<file path="config.mk">
export PLATFORM = ihp-sg13g2
export DESIGN_NAME = input_map
export DESIGN_NICKNAME = d
export VERILOG_FILES = /design/src/rtl/input_map_pkg.sv /design/src/rtl/input_map_debounce.sv /design/src/rtl/input_map.sv
export SDC_FILE = /design/constraint.sdc
export NUM_CORES = 1
export LEC_CHECK = 0
export BUFFER_PORTS_ARGS = -buffer_cell sg13g2_buf_2
export CORE_MARGIN = 20
export CORE_UTILIZATION = 40
export CTS_BUF_LIST = sg13g2_buf_4
export CTS_CLUSTER_DIAMETER = 150
export DETAILED_ROUTE_END_ITERATION = 6
export PLACE_DENSITY = 0.64
export SYNTH_ARGS = -nofsm -noshare
export SYNTH_HDL_FRONTEND = slang
export SYNTH_SLANG_ARGS = --single-unit
</file>
<file path="constraint.sdc">
create_clock -name clk -period 10.1 [get_ports clk]
set_input_delay 0.505 -clock clk [delete_from_list [all_inputs] [get_ports clk]]
set_output_delay 0.505 -clock clk [all_outputs]
set_load 0.02 [all_outputs]
</file>
<file path="src/rtl/input_map_pkg.sv">
// ----------------------------------------------------------------------------
// input_map_pkg
// Shared constants for the memory-mapped input peripheral: register offsets
// within the input region and the access-size encoding used by the memory
// controller, the output map and this block.
// ----------------------------------------------------------------------------
package input_map_pkg;

    // Register offsets (byte address bits [3:0])
    localparam logic [3:0] SW_STATE_OFS  = 4'h0;
    localparam logic [3:0] BTN_STATE_OFS = 4'h4;
    localparam logic [3:0] BTN_EVENT_OFS = 4'h8;
    localparam logic [3:0] SW_CHANGE_OFS = 4'hC;

    // Access size encoding; 2'd3 is treated as a word access
    localparam logic [1:0] SIZE_BYTE = 2'd0;
    localparam logic [1:0] SIZE_HALF = 2'd1;
    localparam logic [1:0] SIZE_WORD = 2'd2;

    // Data-lane mask for a given access size
    function automatic logic [31:0] size_mask(input logic [1:0] size);
        logic [31:0] m;
        case (size)
            SIZE_BYTE: m = 32'h0000_00FF;
            SIZE_HALF: m = 32'h0000_FFFF;
            default:   m = '1;
        endcase
        return m;
    endfunction

endpackage

</file>
<file path="src/rtl/input_map_debounce.sv">
// ----------------------------------------------------------------------------
// debounce
// One-bit synchroniser and debouncer. The raw input passes through a two-flop
// synchroniser; the stable level only follows it after DEBOUNCE_CYCLES
// consecutive mismatching edges. Any edge where the synchronised value equals
// the stable level restarts the count.
//
// Ports:
//   clk      in  system clock
//   rst      in  asynchronous active-high reset
//   i_raw    in  raw input, asynchronous to clk
//   o_stable out debounced level (registered)
//   o_change out high for the cycle ending on the edge where o_stable updates
// ----------------------------------------------------------------------------
module debounce #(
    parameter int unsigned DEBOUNCE_CYCLES = 2_000_000
) (
    input  logic clk,
    input  logic rst,
    input  logic i_raw,
    output logic o_stable,
    output logic o_change
);

    localparam int unsigned CW = $clog2(DEBOUNCE_CYCLES + 1);
    localparam logic [CW-1:0] LAST = CW'(DEBOUNCE_CYCLES - 1);

    logic          r_sync1;
    logic          r_sync2;
    logic          r_stable;
    logic [CW-1:0] r_cnt;
    logic          w_mismatch;
    logic          w_change;

    assign w_mismatch = r_sync2 ^ r_stable;
    // Pulse is decoded from registered state so that downstream latches set
    // on the very edge where r_stable takes the new value.
    assign w_change   = w_mismatch && (r_cnt == LAST);

    always_ff @(posedge clk or posedge rst) begin
        if (rst) begin
            r_sync1  <= 1'b0;
            r_sync2  <= 1'b0;
            r_stable <= 1'b0;
            r_cnt    <= '0;
        end else begin
            r_sync1 <= i_raw;
            r_sync2 <= r_sync1;
            if (!w_mismatch) begin
                r_cnt <= '0;
            end else if (w_change) begin
                r_stable <= r_sync2;
                r_cnt    <= '0;
            end else begin
                r_cnt <= r_cnt + CW'(1);
            end
        end
    end

    assign o_stable = r_stable;
    assign o_change = w_change;

endmodule

</file>
<file path="src/rtl/input_map.sv">
// ----------------------------------------------------------------------------
// input_map
// Memory-mapped input peripheral. Debounces the board switches and buttons and
// exposes four registers: debounced switch state (0x0), debounced button state
// (0x4), sticky button-press events (0x8, W1C) and sticky switch-change flags
// (0xC, W1C).
//
// Ports:
//   clk                 in   system clock
//   rst                 in   asynchronous active-high reset
//   sw                  in   raw switches (NUM_SW), asynchronous
//   btn                 in   raw buttons (NUM_BTN), asynchronous
//   input_address       in   byte address, bits [3:0] decoded
//   input_in            in   write data
//   input_size          in   0 byte, 1 half, 2/3 word
//   input_write_enable  in   write strobe, sampled on posedge clk
//   input_out           out  combinational read data
// ----------------------------------------------------------------------------
module input_map
    import input_map_pkg::*;
#(
    parameter int unsigned DEBOUNCE_CYCLES = 2_000_000,
    parameter int unsigned NUM_SW          = 16,
    parameter int unsigned NUM_BTN         = 5
) (
    input  logic               clk,
    input  logic               rst,
    input  logic [NUM_SW-1:0]  sw,
    input  logic [NUM_BTN-1:0] btn,
    input  logic [31:0]        input_address,
    input  logic [31:0]        input_in,
    input  logic [1:0]         input_size,
    input  logic               input_write_enable,
    output logic [31:0]        input_out
);

    logic [NUM_SW-1:0]  w_sw_stable;
    logic [NUM_SW-1:0]  w_sw_change;
    logic [NUM_BTN-1:0] w_btn_stable;
    logic [NUM_BTN-1:0] w_btn_change;
    logic [NUM_BTN-1:0] w_btn_rise;

    logic [NUM_SW-1:0]  r_sw_change;
    logic [NUM_BTN-1:0] r_btn_event;

    logic [31:0]        w_wdata;
    logic [NUM_SW-1:0]  w_clr_sw;
    logic [NUM_BTN-1:0] w_clr_btn;
    logic [31:0]        w_rdata;
    logic               w_unused;

    for (genvar g = 0; g < NUM_SW; g++) begin : g_sw
        debounce #(.DEBOUNCE_CYCLES(DEBOUNCE_CYCLES)) u_db (
            .clk      (clk),
            .rst      (rst),
            .i_raw    (sw[g]),
            .o_stable (w_sw_stable[g]),
            .o_change (w_sw_change[g])
        );
    end

    for (genvar g = 0; g < NUM_BTN; g++) begin : g_btn
        debounce #(.DEBOUNCE_CYCLES(DEBOUNCE_CYCLES)) u_db (
            .clk      (clk),
            .rst      (rst),
            .i_raw    (btn[g]),
            .o_stable (w_btn_stable[g]),
            .o_change (w_btn_change[g])
        );
    end

    // A change while the current stable level is 0 is a 0->1 press
    assign w_btn_rise = w_btn_change & ~w_btn_stable;

    // Write decode: full [3:0] compare so misaligned offsets never match
    assign w_wdata   = input_in & size_mask(input_size);
    assign w_clr_btn = (input_write_enable && input_address[3:0] == BTN_EVENT_OFS)
                       ? w_wdata[NUM_BTN-1:0] : '0;
    assign w_clr_sw  = (input_write_enable && input_address[3:0] == SW_CHANGE_OFS)
                       ? w_wdata[NUM_SW-1:0] : '0;

    // Set after clear: a simultaneous set and clear leaves the bit set
    always_ff @(posedge clk or posedge rst) begin
        if (rst) begin
            r_btn_event <= '0;
            r_sw_change <= '0;
        end else begin
            r_btn_event <= (r_btn_event & ~w_clr_btn) | w_btn_rise;
            r_sw_change <= (r_sw_change & ~w_clr_sw) | w_sw_change;
        end
    end

    always_comb begin
        w_rdata = '0;
        case (input_address[3:0])
            SW_STATE_OFS:  w_rdata = 32'(w_sw_stable);
            BTN_STATE_OFS: w_rdata = 32'(w_btn_stable);
            BTN_EVENT_OFS: w_rdata = 32'(r_btn_event);
            SW_CHANGE_OFS: w_rdata = 32'(r_sw_change);
            default:       w_rdata = '0;
        endcase
    end

    assign input_out = w_rdata & size_mask(input_size);

    assign w_unused = ^{input_address[31:4], w_wdata};

endmodule
</file>
# Word-level counts from Yosys, hierarchy flattened
# Index checks and enable logic that the tools add are counted.
[totals]
ff_bits = 525
input_bits = 90
out_inout_bits = 32
wordCells = 255
[classes]
bitwise_logic = 31
n_eq_ne = 25
muxes = 46
addsub = 21
n_reduce_logical = 46
[ops]
columns = ["operator", "n"]
rows = [
  ["2-to-1 mux 21 bit", 42],
  ["adder 21 x 1 -> 21 bit, second input constant", 21],
  ["== test 21 bit, second input constant", 21],
  ["case mux 16 bit (4 select lines)", 1],
  ["case mux 32 bit (2 select lines)", 1],
  ["AND reduction 2 bit", 21],
  ["bitwise AND 16 bit", 2],
  ["bitwise AND 16 x 32 -> 32 bit", 1],
  ["logical AND 1 bit", 23],
  ["bitwise XOR 1 bit", 21],
  ["2-to-1 mux 16 bit", 1],
  ["NOT 16 bit", 1],
  ["OR 16 bit", 1],
  ["bitwise AND 5 bit", 2],
  ["NOT 5 bit", 2],
  ["== test 4 bit, second input constant", 2],
  ["2-to-1 mux 5 bit", 1],
  ["OR 5 bit", 1],
  ["== test 4 x 3 -> 1 bit, second input constant", 1],
  ["zero test 4 bit", 1],
  ["== test 2 x 1 -> 1 bit, second input constant", 1],
  ["zero test 2 bit", 1],
]

# Depth between registers and ports, before layout
# Gate-level depths: netlist of run 1.
[depth]
ltp_word = 7
depth_mapped = 9
depth_no_buf = 5

# Cells and area by module
# A second synthesis of run 1 with hierarchy kept.
[hier_totals]
cells_unflattened = 2590
area_unflattened_um2 = 47584.5
[by_module_without_submodules]
columns = ["mod", "n_inst", "area_each_um2", "seq_area_each_um2", "cells_each"]
rows = [
  ["debounce", 21, 2144.6, 1175.7, 116],
  ["input_map", 1, 2547.4, 1028.8, 154],
]

# Worst setup path after synthesis of run 1
# OpenSTA, ideal clock, no wires.
[synth_path]
kind = "input port to output port"
startpoint = "input input_address[2]"
endpoint = "output input_out[10]"
path_slack_ns = 8.369
stages = 5
path_buffers = 2
t_required_ns = 9.595
arrival_ns = 1.226
path_cell_list = "buf_1 > nor4_1 > buf_1 > a22oi_1 > nor2_1"
[synth_via]
elab_chain_cells = 3
word_cells_on_any_way = 6
cone_classes = "3 x eq/ne; 1 x mux; 1 x bitwise; 1 x reduce/logical"
[synth_rtl]
columns = ["item", "line_no", "rtl"]
rows = [
  ["start, declared", "input_map.sv:30", "input logic [31:0] input_address,"],
  ["== test 4 bit, or another cell as far along", "input_map.sv:95", "case (input_address[3:0])"],
  ["case mux 16 bit (4 select lines) *", "input_map.sv:95", ""],
  ["bitwise AND 16 x 32 -> 32 bit *", "input_map.sv:104", "assign input_out = w_rdata & size_mask(input_size);"],
  ["end, declared", "input_map.sv:34", "output logic [31:0] input_out"],
]
# Every way passes the cells marked *; elsewhere a longest branch is shown, timed or not.

# Worst setup path in the final report of run 1
[layout_path]
startpoint = "input input_address[0]"
endpoint = "output input_out[14]"
# Same word-level chain as after synthesis.

==> impl_metrics.env, run 1 <==
export IMPL_drc=0
export IMPL_cp_startpoint="input_address[0]"
export IMPL_yosysWarningCount=1
export IMPL_die_area_sq_um=149800
export IMPL_end_kind="output pin"
export IMPL_antenna_found_initial=1
export IMPL_period_share_pct=25.82
export IMPL_cts_buffer_depth=3
export IMPL_diodes=0
export IMPL_cp_cell_sequence="buf_2 -> nor2_1 -> and3_1 -> buf_1 -> a22oi_1 -> nor2_1 -> buf_2"
export IMPL_post_cts_resized=0
export IMPL_finalHoldViolations=0
export IMPL_cp_endpoint="input_out[14]"
export IMPL_setup_viol_count_final=0
export IMPL_grt_pass1_wl_um=108300
export IMPL_wl_per_cell_um=24.57
export IMPL_worst_path_largest_cell_delay_ps=410
export IMPL_fmax_mhz=383.5
export IMPL_grt_usage_pct=5.742
export IMPL_overflow=0
export IMPL_yosysSeqAreaShare_pct=53.38
export IMPL_criticalPathCategory="in -> out"
export IMPL_synth_cells=2714
export IMPL_yosys_area_top_type_share_pct=53.38
export IMPL_ys_ff_latch=525
export IMPL_core_rowCount=91
export IMPL_synth_most_common_cell="dfrbpq_1"
export IMPL_hpwl_um=48520
export IMPL_worstPathRequired_ps=9600
export IMPL_clk_latency_ps=510
export IMPL_htree_levels=4
export IMPL_drtAntennaViolNets=0
export IMPL_ys_dominant_reg_cell="dfrbpq_1"
export IMPL_drt_first_pass_iters=4
export IMPL_tns_ps=0
export IMPL_synthTopCellsByCount="dfrbpq_1 (525), nor2_1 (476), xor2_1 (218)"
export IMPL_fin_nets=2765
export IMPL_muxShareOfSynthArea_pct=1.186
export IMPL_core_sq_um=119200
export IMPL_yosysTopAreaCell="dfrbpq_1"
export IMPL_routabilityCongestion=0.4754
export IMPL_wirelength_um=66050
export IMPL_critPathSlowestCell="nor2_1"
export IMPL_via_per_inst=6.262
export IMPL_arrival_ps=2100
export IMPL_violations="max-fanout violations"
export IMPL_power_density_nw_per_um2=78.95
export IMPL_fin_ws_ps=7492
export IMPL_dpl_cell_area_sq_um=46210
export IMPL_hold_path_class="reg -> reg"
export IMPL_drt_iter0_drc=682
export IMPL_synth_xor_area_share_pct=12.71
export IMPL_vias=16831
export IMPL_grt_max_degree=17
export IMPL_skew_ps=15.57
export IMPL_reg2reg_from="g_sw[2].u_db.r_cnt[0]"
export IMPL_initial_core_util_pct=40.42
export IMPL_post_route_min_period_ps=2608
export IMPL_r2r_end="g_sw[2].u_db.r_cnt[18]"
export IMPL_clk_pin_slew_ps=60
export IMPL_grt_pass1_vias=17533
export IMPL_port_buffers=61
export IMPL_slew_headroom_pct=66.68
export IMPL_synth_compound_area_share_pct=1.592
export IMPL_final_cell_area_sq_um=47970
export IMPL_syn_to_final_growth_pct=-0.4406
export IMPL_reg2reg_depth=5
export IMPL_clkSinkCount=525
export IMPL_place_ws_ps=7389
export IMPL_synth_area_leaders="dfrbpq_1 (53%), nor2_1 (7.2%), xor2_1 (6.6%)"
export IMPL_avgSynthCellArea_sq_um=17.75
export IMPL_ff2ff_setup_slack_ps=8470
export IMPL_worstPathMaxFanout=8
export IMPL_syn_area_sq_um=48190
export IMPL_yosys_area_share_simple_pct=22.41
export IMPL_pin_count=122
export IMPL_status="finished with violations"
export IMPL_drv_fanout=1
export IMPL_tightest_slew_ps=835.5
export IMPL_die_h_um=387.1
export IMPL_maxSlewViolCount=0
export IMPL_cap_viol_max_count=0
export IMPL_cts_root_buf="buf_4"
export IMPL_drive_gt1_share_pct=7.440
export IMPL_cts_buffers_inserted=83
export IMPL_die_w_um=387.1
export IMPL_rsz0062_at_grt="no"
export IMPL_yosysUniqueCellTypes=36
export IMPL_n_tap_cell=0
export IMPL_ir_drop_mv=1.460
export IMPL_critical_path_startpoint_type="primary input"
export IMPL_cts_tree="done"
export IMPL_synth_comb_area_leader="simple AND/OR/NAND/NOR gates"
export IMPL_leakage_nw=4641
==> where the power goes <==
part / internal [mW] / switching [mW]
clock: 0.354 / 0.455
combinational: 0.0383 / 0.0697
sequential: 2.84 / 0.0235
total: 3.23 / 0.548
==> how the worst min path moves through the flow <==
stage | from | endpoint | slack (ps) | cells after the start
2_1_floorplan | g_btn[0].u_db.r_sync1 | g_btn[0].u_db.r_sync2 | 180 | 0
3_3_place_gp | g_sw[2].u_db.r_sync1 | g_sw[2].u_db.r_sync2 | 190 | 0
3_5_place_dp | g_btn[4].u_db.r_sync1 | g_btn[4].u_db.r_sync2 | 180 | 0
4_1_cts | sw[9] | g_sw[9].u_db.r_sync1 | 20 | 1
5_1_grt | input_in[9] | r_sw_change[9] | 140 | 4
6_report | g_sw[0].u_db.r_sync1 | g_sw[0].u_db.r_sync2 | 190 | 0
==> area by class of cell <==
type,count,area (sq um)
repair buffers,219,1891
clock buffers,97,1408
multi-input cells,1726,18260
tie cells,16,116.1
fillers,7187,71240
flip-flops and latches,525,25720
clock inverters,1,10.89
inverters,104,566.1
==> logic make-up (layout without fill, tap and decap cells) <==
kind of cell / after synthesis / after routing
xor gates and xnor gates: 422 / 422
other: 1 / 16
AOI/OAI and AO/OA: 78 / 78
DFF: 525 / 525
and+or+nand+nor: 1200 / 1200
buffers and inverters: 462 / 421
muxes: 26 / 26
==> worst max-delay path: cells and delay by family <==
kind                   cells  cell delay [ps]
AO/OA/AOI/OAI              1              190
AND/OR/NAND/NOR            3              860
buffers and inverters      3              550
==> layer usage <==
metal | vias up | global-route usage (%) | wire (um)
Metal1 | 9057 | - | -
Metal3 | 178 | 9.086 | 28040
Metal4 | 4 | 0 | 851
Metal2 | 7592 | 14.39 | 37100
Metal5 | - | 0 | 48
==> cell usage in the layout, fill, tap and decap left out, types with 61 or more instances in the layout <==
cell,instances
buf_4,97
buf_2,61
buf_1,137
dfrbpq_1,525
nand2_1,149
nand3_1,143
nand4_1,126
nor2_1,476
xnor2_1,204
inv_1,104
xor2_1,218
==> stage by stage <==
| stage | total power, mW | std cells | hold WS (ps) | util, % |
|---|---|---|---|---|
| floorplan | 3.076 | 2729 | 183.6 | - |
| global placement | 3.008 | 2569 | 185.2 | 38.76 |
| detailed placement | 3.014 | 2569 | 184.2 | 38.76 |
| CTS | 3.805 | 2667 | 17.53 | 39.95 |
| global route | 3.898 | 2688 | 141.9 | 40.24 |
| finish | 3.788 | 2688 | 191.8 | 40.24 |
==> flip-flops by register name, indices dropped and copies added (netlist names), 16 cells and up <==
| register | flops |
|---|---|
| g_btn.u_db.r_cnt | 105 |
| g_sw.u_db.o_stable | 16 |
| g_sw.u_db.r_cnt | 336 |
| g_sw.u_db.r_sync1 | 16 |
| g_sw.u_db.r_sync2 | 16 |
| r_sw_change | 16 |
==> what timing repair did <==
| action | in CTS | in global routing |
|---|---|---|
| endpoints found under the hold margin | 0 | 21 |
| hold buffers | 0 | 21 |
| setup buffers | 0 | 0 |
Note: power is estimated with default switching activity, not from simulation.
==> run 2: changes to the inputs <==
==> constraint.sdc (replaced) <==
create_clock -name clk -period 2.2 [get_ports clk]
set_input_delay 0.11 -clock clk [delete_from_list [all_inputs] [get_ports clk]]
set_output_delay 0.11 -clock clk [all_outputs]
set_load 0.02 [all_outputs]
==> run 2 against run 1 <==
The flow still finishes with violations (max-fanout violations); total power rose to 4.6 times the previous value; setup slack got worse by 6900 ps; cell area rose by 1.6%; clock power rose to 4.6 times the previous value; hold slack got worse by 48 ps; critical path depth fell by 1; sequential share of layout area fell by 0.85 points; clock skew barely moved; via count rose by 0.67%.
==> impl_metrics.env, run 2 (synthesized netlist as in run 1, its figures left out) <==
export IMPL_worstPathRequired_ps=2590
export IMPL_end_kind="flop"
export IMPL_critical_path_startpoint_type="flop"
export IMPL_grt_pass1_wl_um=109700
export IMPL_grt_max_degree=17
export IMPL_status="finished with violations"
export IMPL_ff2ff_setup_slack_ps=550
export IMPL_die_w_um=387.1
export IMPL_clkSinkCount=525
export IMPL_ir_drop_mv=6.626
export IMPL_worstPathMaxFanout=6
export IMPL_place_ws_ps=571.3
export IMPL_whs_ps=143.5
export IMPL_largestRegisters="g_sw.u_db.r_cnt: 336 flops, g_btn.u_db.r_cnt: 105 flops"
export IMPL_setup_viol_count_final=0
export IMPL_dpl_cell_area_sq_um=46330
export IMPL_drv_fanout=1
export IMPL_grt_pass1_vias=17813
export IMPL_reg2reg_depth=6
export IMPL_routabilityCongestion=0.4765
export IMPL_cts_root_buf="buf_4"
export IMPL_largest_register_ffs=336
export IMPL_holdPathStages=6
export IMPL_initial_core_util_pct=40.42
export IMPL_tightest_slew_ps=510.6
export IMPL_rsz0062_at_grt="no"
export IMPL_cap_viol_max_count=0
export IMPL_clk_pin_slew_ps=60
export IMPL_post_route_min_period_ps=1652
export IMPL_criticalPathCategory="reg -> reg"
export IMPL_violations="max-fanout violations"
export IMPL_drive_gt1_share_pct=7.437
export IMPL_final_cell_area_sq_um=48750
export IMPL_wl_per_cell_um=24.18
export IMPL_cts_tree="done"
export IMPL_largest_register="g_sw.u_db.r_cnt"
export IMPL_drtAntennaViolNets=0
export IMPL_slew_headroom_pct=79.64
export IMPL_maxSlewViolCount=0
export IMPL_pin_count=122
export IMPL_antenna_found_initial=1
export IMPL_grt_usage_pct=5.793
export IMPL_leakage_nw=4613
export IMPL_seq_area_sq_um=25720
export IMPL_layout_commonest_cell="dfrbpq_1"
export IMPL_multi_input_area_sq_um=18260
export IMPL_hold_path_class="in -> reg"
export IMPL_vias=16944
export IMPL_cts_buffers_inserted=83
export IMPL_diodes=0
export IMPL_core_sq_um=119200
export IMPL_fin_ws_ps=547.6
export IMPL_die_h_um=387.1
export IMPL_fin_nets=2819
export IMPL_drt_iter0_drc=647
export IMPL_period_share_pct=75.11
export IMPL_fillerInstances=7113
export IMPL_tns_ps=0
export IMPL_syn_to_final_growth_pct=1.167
export IMPL_drt_first_pass_iters=5
export IMPL_skew_ps=15.34
export IMPL_clk_latency_ps=520
export IMPL_mostFrequentLayoutCells="dfrbpq_1 (525), nor2_1 (476), xor2_1 (218)"
export IMPL_core_rowCount=91
export IMPL_n_tap_cell=0
export IMPL_drc=0
export IMPL_arrival_ps=2040
export IMPL_overflow=0
export IMPL_post_route_util_pct=40.89
export IMPL_post_cts_resized=0
export IMPL_cts_buffer_depth=3
export IMPL_hpwl_um=48490
export IMPL_port_buffers=61
export IMPL_power_density_nw_per_um2=357.7
export IMPL_finalHoldViolations=0
export IMPL_wirelength_um=66320
export IMPL_fmax_mhz=605.2
export IMPL_htree_levels=4
export IMPL_via_per_inst=6.177
export IMPL_die_area_sq_um=149800
## run 2: cell types whose count changed in the layout (fill, tap and decap cells not counted)
cell,previous run,this run
dlygate4sd3_1,21,61
buf_1,137,148
buf_2,61,64
inv_2,0,1
inv_4,1,0
inv_8,0,1
## run 2: final timing paths
check,start,end
worst max register to register,g_sw[13].u_db.r_cnt[0],g_sw[13].u_db.r_cnt[20]
max in group asynchronous,rst,g_sw[0].u_db.r_cnt[16]
worst max-delay path,g_sw[13].u_db.r_cnt[0],g_sw[13].u_db.r_cnt[20]
min in group asynchronous,rst,g_sw[13].u_db.r_cnt[11]
worst min-delay path,input_address[1],r_sw_change[2]
worst min register to register,g_sw[4].u_db.r_sync1,g_sw[4].u_db.r_sync2
## run 2: per-stage QoR
step	cells	total power, mW
after floorplan	2729	13.78
after global placement	2583	13.82
after detailed placement	2583	13.84
after CTS	2727	17.54
after global routing	2743	17.96
final	2743	17.44
## run 2: worst max-delay path: stages (launching register included)
cell      delay [ps]
dfrbpq_1         240
nand4_1          320
nor4_1           410
buf_1            210
nand4_1          160
xor2_1           130
nor2_1            60
## run 2: timing repair
action | 4_1_cts | 5_1_grt
endpoints found under the hold margin | 58 | 16
hold buffers | 45 | 16
setup buffers | 0 | 0
## run 2: metal layers
layer,wire [um],vias to the layer above,GRT usage (%)
Metal5,14,-,0
Metal4,748,2,0.03366
Metal3,28420,146,9.039
Metal2,37130,7637,14.64
Metal1,-,9159,-
## run 2: final cells by class
class | count | area share, %
Timing Repair Buffer | 273 | 5.438
Clock buffer | 97 | 2.888
Multi-Input combinational cell | 1726 | 37.46
Inverter | 104 | 1.187
Clock inverter | 2 | 0.02605
Tie cell | 16 | 0.2382
Sequential cell | 525 | 52.76
## run 2: where the power goes
part	switching [mW]	internal (mW)	total (mW)
Combinational	0.329	0.221	0.550
Clock	2.10	1.62	3.73
Sequential	0.108	13.0	13.2
Total	2.54	14.9	17.4
==> run 3: changes to the inputs <==
==> constraint.sdc (replaced) <==
create_clock -name clk -period 1.4 [get_ports clk]
set_input_delay 0.07 -clock clk [delete_from_list [all_inputs] [get_ports clk]]
set_output_delay 0.07 -clock clk [all_outputs]
set_load 0.02 [all_outputs]
==> run 3 against run 2 <==
The run still ends with max-fanout violations unresolved; count of clock-buffer cells in the layout unchanged; first-iteration DRC count up 5.4%; flip-flop and latch count unchanged; die area unchanged; clock skew up 5.3 ps; routed wire length up 2.0%; register-to-register slack worse by 450 ps; sequential power up 57%; sequential share of layout area down 0.91 points; final cell count up 2.9%; combinational power up 67%; critical path depth up 2.
==> impl_metrics.env, run 3 (synthesized netlist as in run 1, its figures left out) <==
export IMPL_cpMostUsedCell="dlygate4sd3_1"
export IMPL_cp_cell_sequence="dlygate4sd3_1 -> buf_2 -> nand4_1 -> dlygate4sd3_1 -> buf_4 -> o21ai_1 -> dlygate4sd3_1 -> o21ai_1"
export IMPL_cts_root_buf="buf_4"
export IMPL_die_area_sq_um=149800
export IMPL_htree_levels=4
export IMPL_grt_usage_pct=5.943
export IMPL_finalHoldViolations=0
export IMPL_drtAntennaViolNets=0
export IMPL_wl_per_cell_um=23.97
export IMPL_ir_drop_mv=11.70
export IMPL_mostFrequentLayoutCells="dfrbpq_1 (524), nor2_1 (476), xor2_1 (218)"
export IMPL_largestRegisters="g_sw.u_db.r_cnt: 336 flops, g_btn.u_db.r_cnt: 105 flops"
export IMPL_n_tap_cell=0
export IMPL_critPathSlowestCell="dlygate4sd3_1"
export IMPL_initial_core_util_pct=40.42
export IMPL_worstPathMaxFanout=5
export IMPL_leakage_nw=4565
export IMPL_drc=0
export IMPL_syn_to_final_growth_pct=2.960
export IMPL_wirelength_um=67640
export IMPL_slew_headroom_pct=85.56
export IMPL_clk_latency_ps=520
export IMPL_drv_fanout=1
export IMPL_post_route_min_period_ps=1331
export IMPL_drt_first_pass_iters=4
export IMPL_fmax_mhz=751.5
export IMPL_pin_count=122
export IMPL_tightest_slew_ps=362.1
export IMPL_cts_buffer_depth=3
export IMPL_fillerInstances=7110
export IMPL_criticalPathCategory="in -> reg"
export IMPL_vias=17327
export IMPL_p_total_mw=27.40
export IMPL_cap_viol_max_count=0
export IMPL_fin_nets=2899
export IMPL_skew_ps=20.67
export IMPL_critical_path_startpoint_type="primary input"
export IMPL_cts_buffers_inserted=83
export IMPL_tns_ps=0
export IMPL_maxSlewViolCount=0
export IMPL_core_rowCount=91
export IMPL_ff2ff_setup_slack_ps=100
export IMPL_routabilityCongestion=0.4756
export IMPL_drt_iter0_drc=682
export IMPL_clk_pin_slew_ps=60
export IMPL_end_kind="flop"
export IMPL_core_sq_um=119200
export IMPL_grt_max_degree=17
export IMPL_rsz0062_at_grt="yes"
export IMPL_status="finished with violations"
export IMPL_overflow=0
export IMPL_post_route_util_pct=41.62
export IMPL_worst_path_buf_inv=5
export IMPL_arrival_ps=1730
export IMPL_hpwl_um=49960
export IMPL_via_per_inst=6.140
export IMPL_antenna_found_initial=0
export IMPL_port_buffers=61
export IMPL_power_density_nw_per_um2=552.4
export IMPL_grt_pass1_wl_um=112100
export IMPL_period_share_pct=95.05
export IMPL_grt_pass1_vias=18271
export IMPL_largest_register="g_sw.u_db.r_cnt"
export IMPL_worst_path_largest_cell_delay_ps=430
export IMPL_worstPathRequired_ps=1800
export IMPL_diodes=0
export IMPL_violations="max-fanout violations"
export IMPL_critical_path_top_delay_family="buffers and inverters"
export IMPL_hold_path_class="in -> reg"
export IMPL_whs_ps=92.61
export IMPL_layout_commonest_cell="dfrbpq_1"
export IMPL_clkSinkCount=525
export IMPL_cts_tree="done"
export IMPL_setup_viol_count_final=0
export IMPL_drive_gt1_share_pct=8.753
export IMPL_die_w_um=387.1
export IMPL_die_h_um=387.1
export IMPL_largest_register_ffs=336
-- run 3: changes by cell type in the layout (fill, tap and decap cells not counted), moves of 2 or more --
cell / previous run / this run
buf_1: 148 / 188
buf_2: 64 / 85
buf_4: 97 / 108
dlygate4sd3_1: 61 / 65
buf_8: 0 / 3
nor3_1: 39 / 37
nor3_2: 13 / 15
-- run 3: routing by layer --
metal	part of all wire [%]	GRT usage, %	routed length (um)
Metal2	57	15.17	38660
Metal3	42	9.169	28170
Metal4	1.2	0.01963	800
Metal5	0	0	0
-- run 3: worst paths after layout --
check,start,end,cells after the start
max,input_write_enable,r_sw_change[7],8
min in group asynchronous,rst,g_btn[4].u_db.r_sync1,3
min,input_address[2],r_sw_change[1],5
max in group asynchronous,rst,g_sw[0].u_db.r_cnt[2],7
min reg2reg,g_sw[0].u_db.r_sync1,g_sw[0].u_db.r_sync2,0
max reg2reg,g_btn[3].u_db.r_cnt[2],g_btn[3].u_db.o_stable,5
-- run 3: layout make-up --
type / instances / area [sq um] / share of cell area [%]
timing repair buffer: 353 / 3473 / 7.000
clock buffer: 97 / 1408 / 2.838
sequential: 525 / 25720 / 51.85
multi-input combinational: 1726 / 18290 / 36.86
inverter: 104 / 595.1 / 1.200
clock inverter: 1 / 10.89 / 0.02194
tie: 16 / 116.1 / 0.2341
-- run 3: stage by stage --
stage,setup WS [ps],cells,instance area (sq um)
after CTS,15.83,2810,49470
after detailed placement,57.72,2649,47020
final,69.26,2822,49610
after floorplan,183.0,2729,48320
after global placement,101.7,2648,47010
after global routing,-39.62,2822,49610
-- run 3: worst register-to-register path: stages, from the launching register on --
cell and delay, ps:
dfrbpq_1 230, and4_1 200, nand4_1 200, nor4_2 260, buf_1 140, mux2_1 160
-- run 3: timing repair --
action / CTS / global route
hold endpoints to repair: 67 / 6
hold buffers: 63 / 2
setup buffers: 0 / 10
endpoints found under the setup margin: 0 / 45
gates resized for setup: 0 / 9
-- run 3: where the power goes --
group | internal (mW) | switching [mW]
clock network | 2.55 | 3.25
logic | 0.387 | 0.529
registers | 20.5 | 0.167
total | 23.4 | 3.95
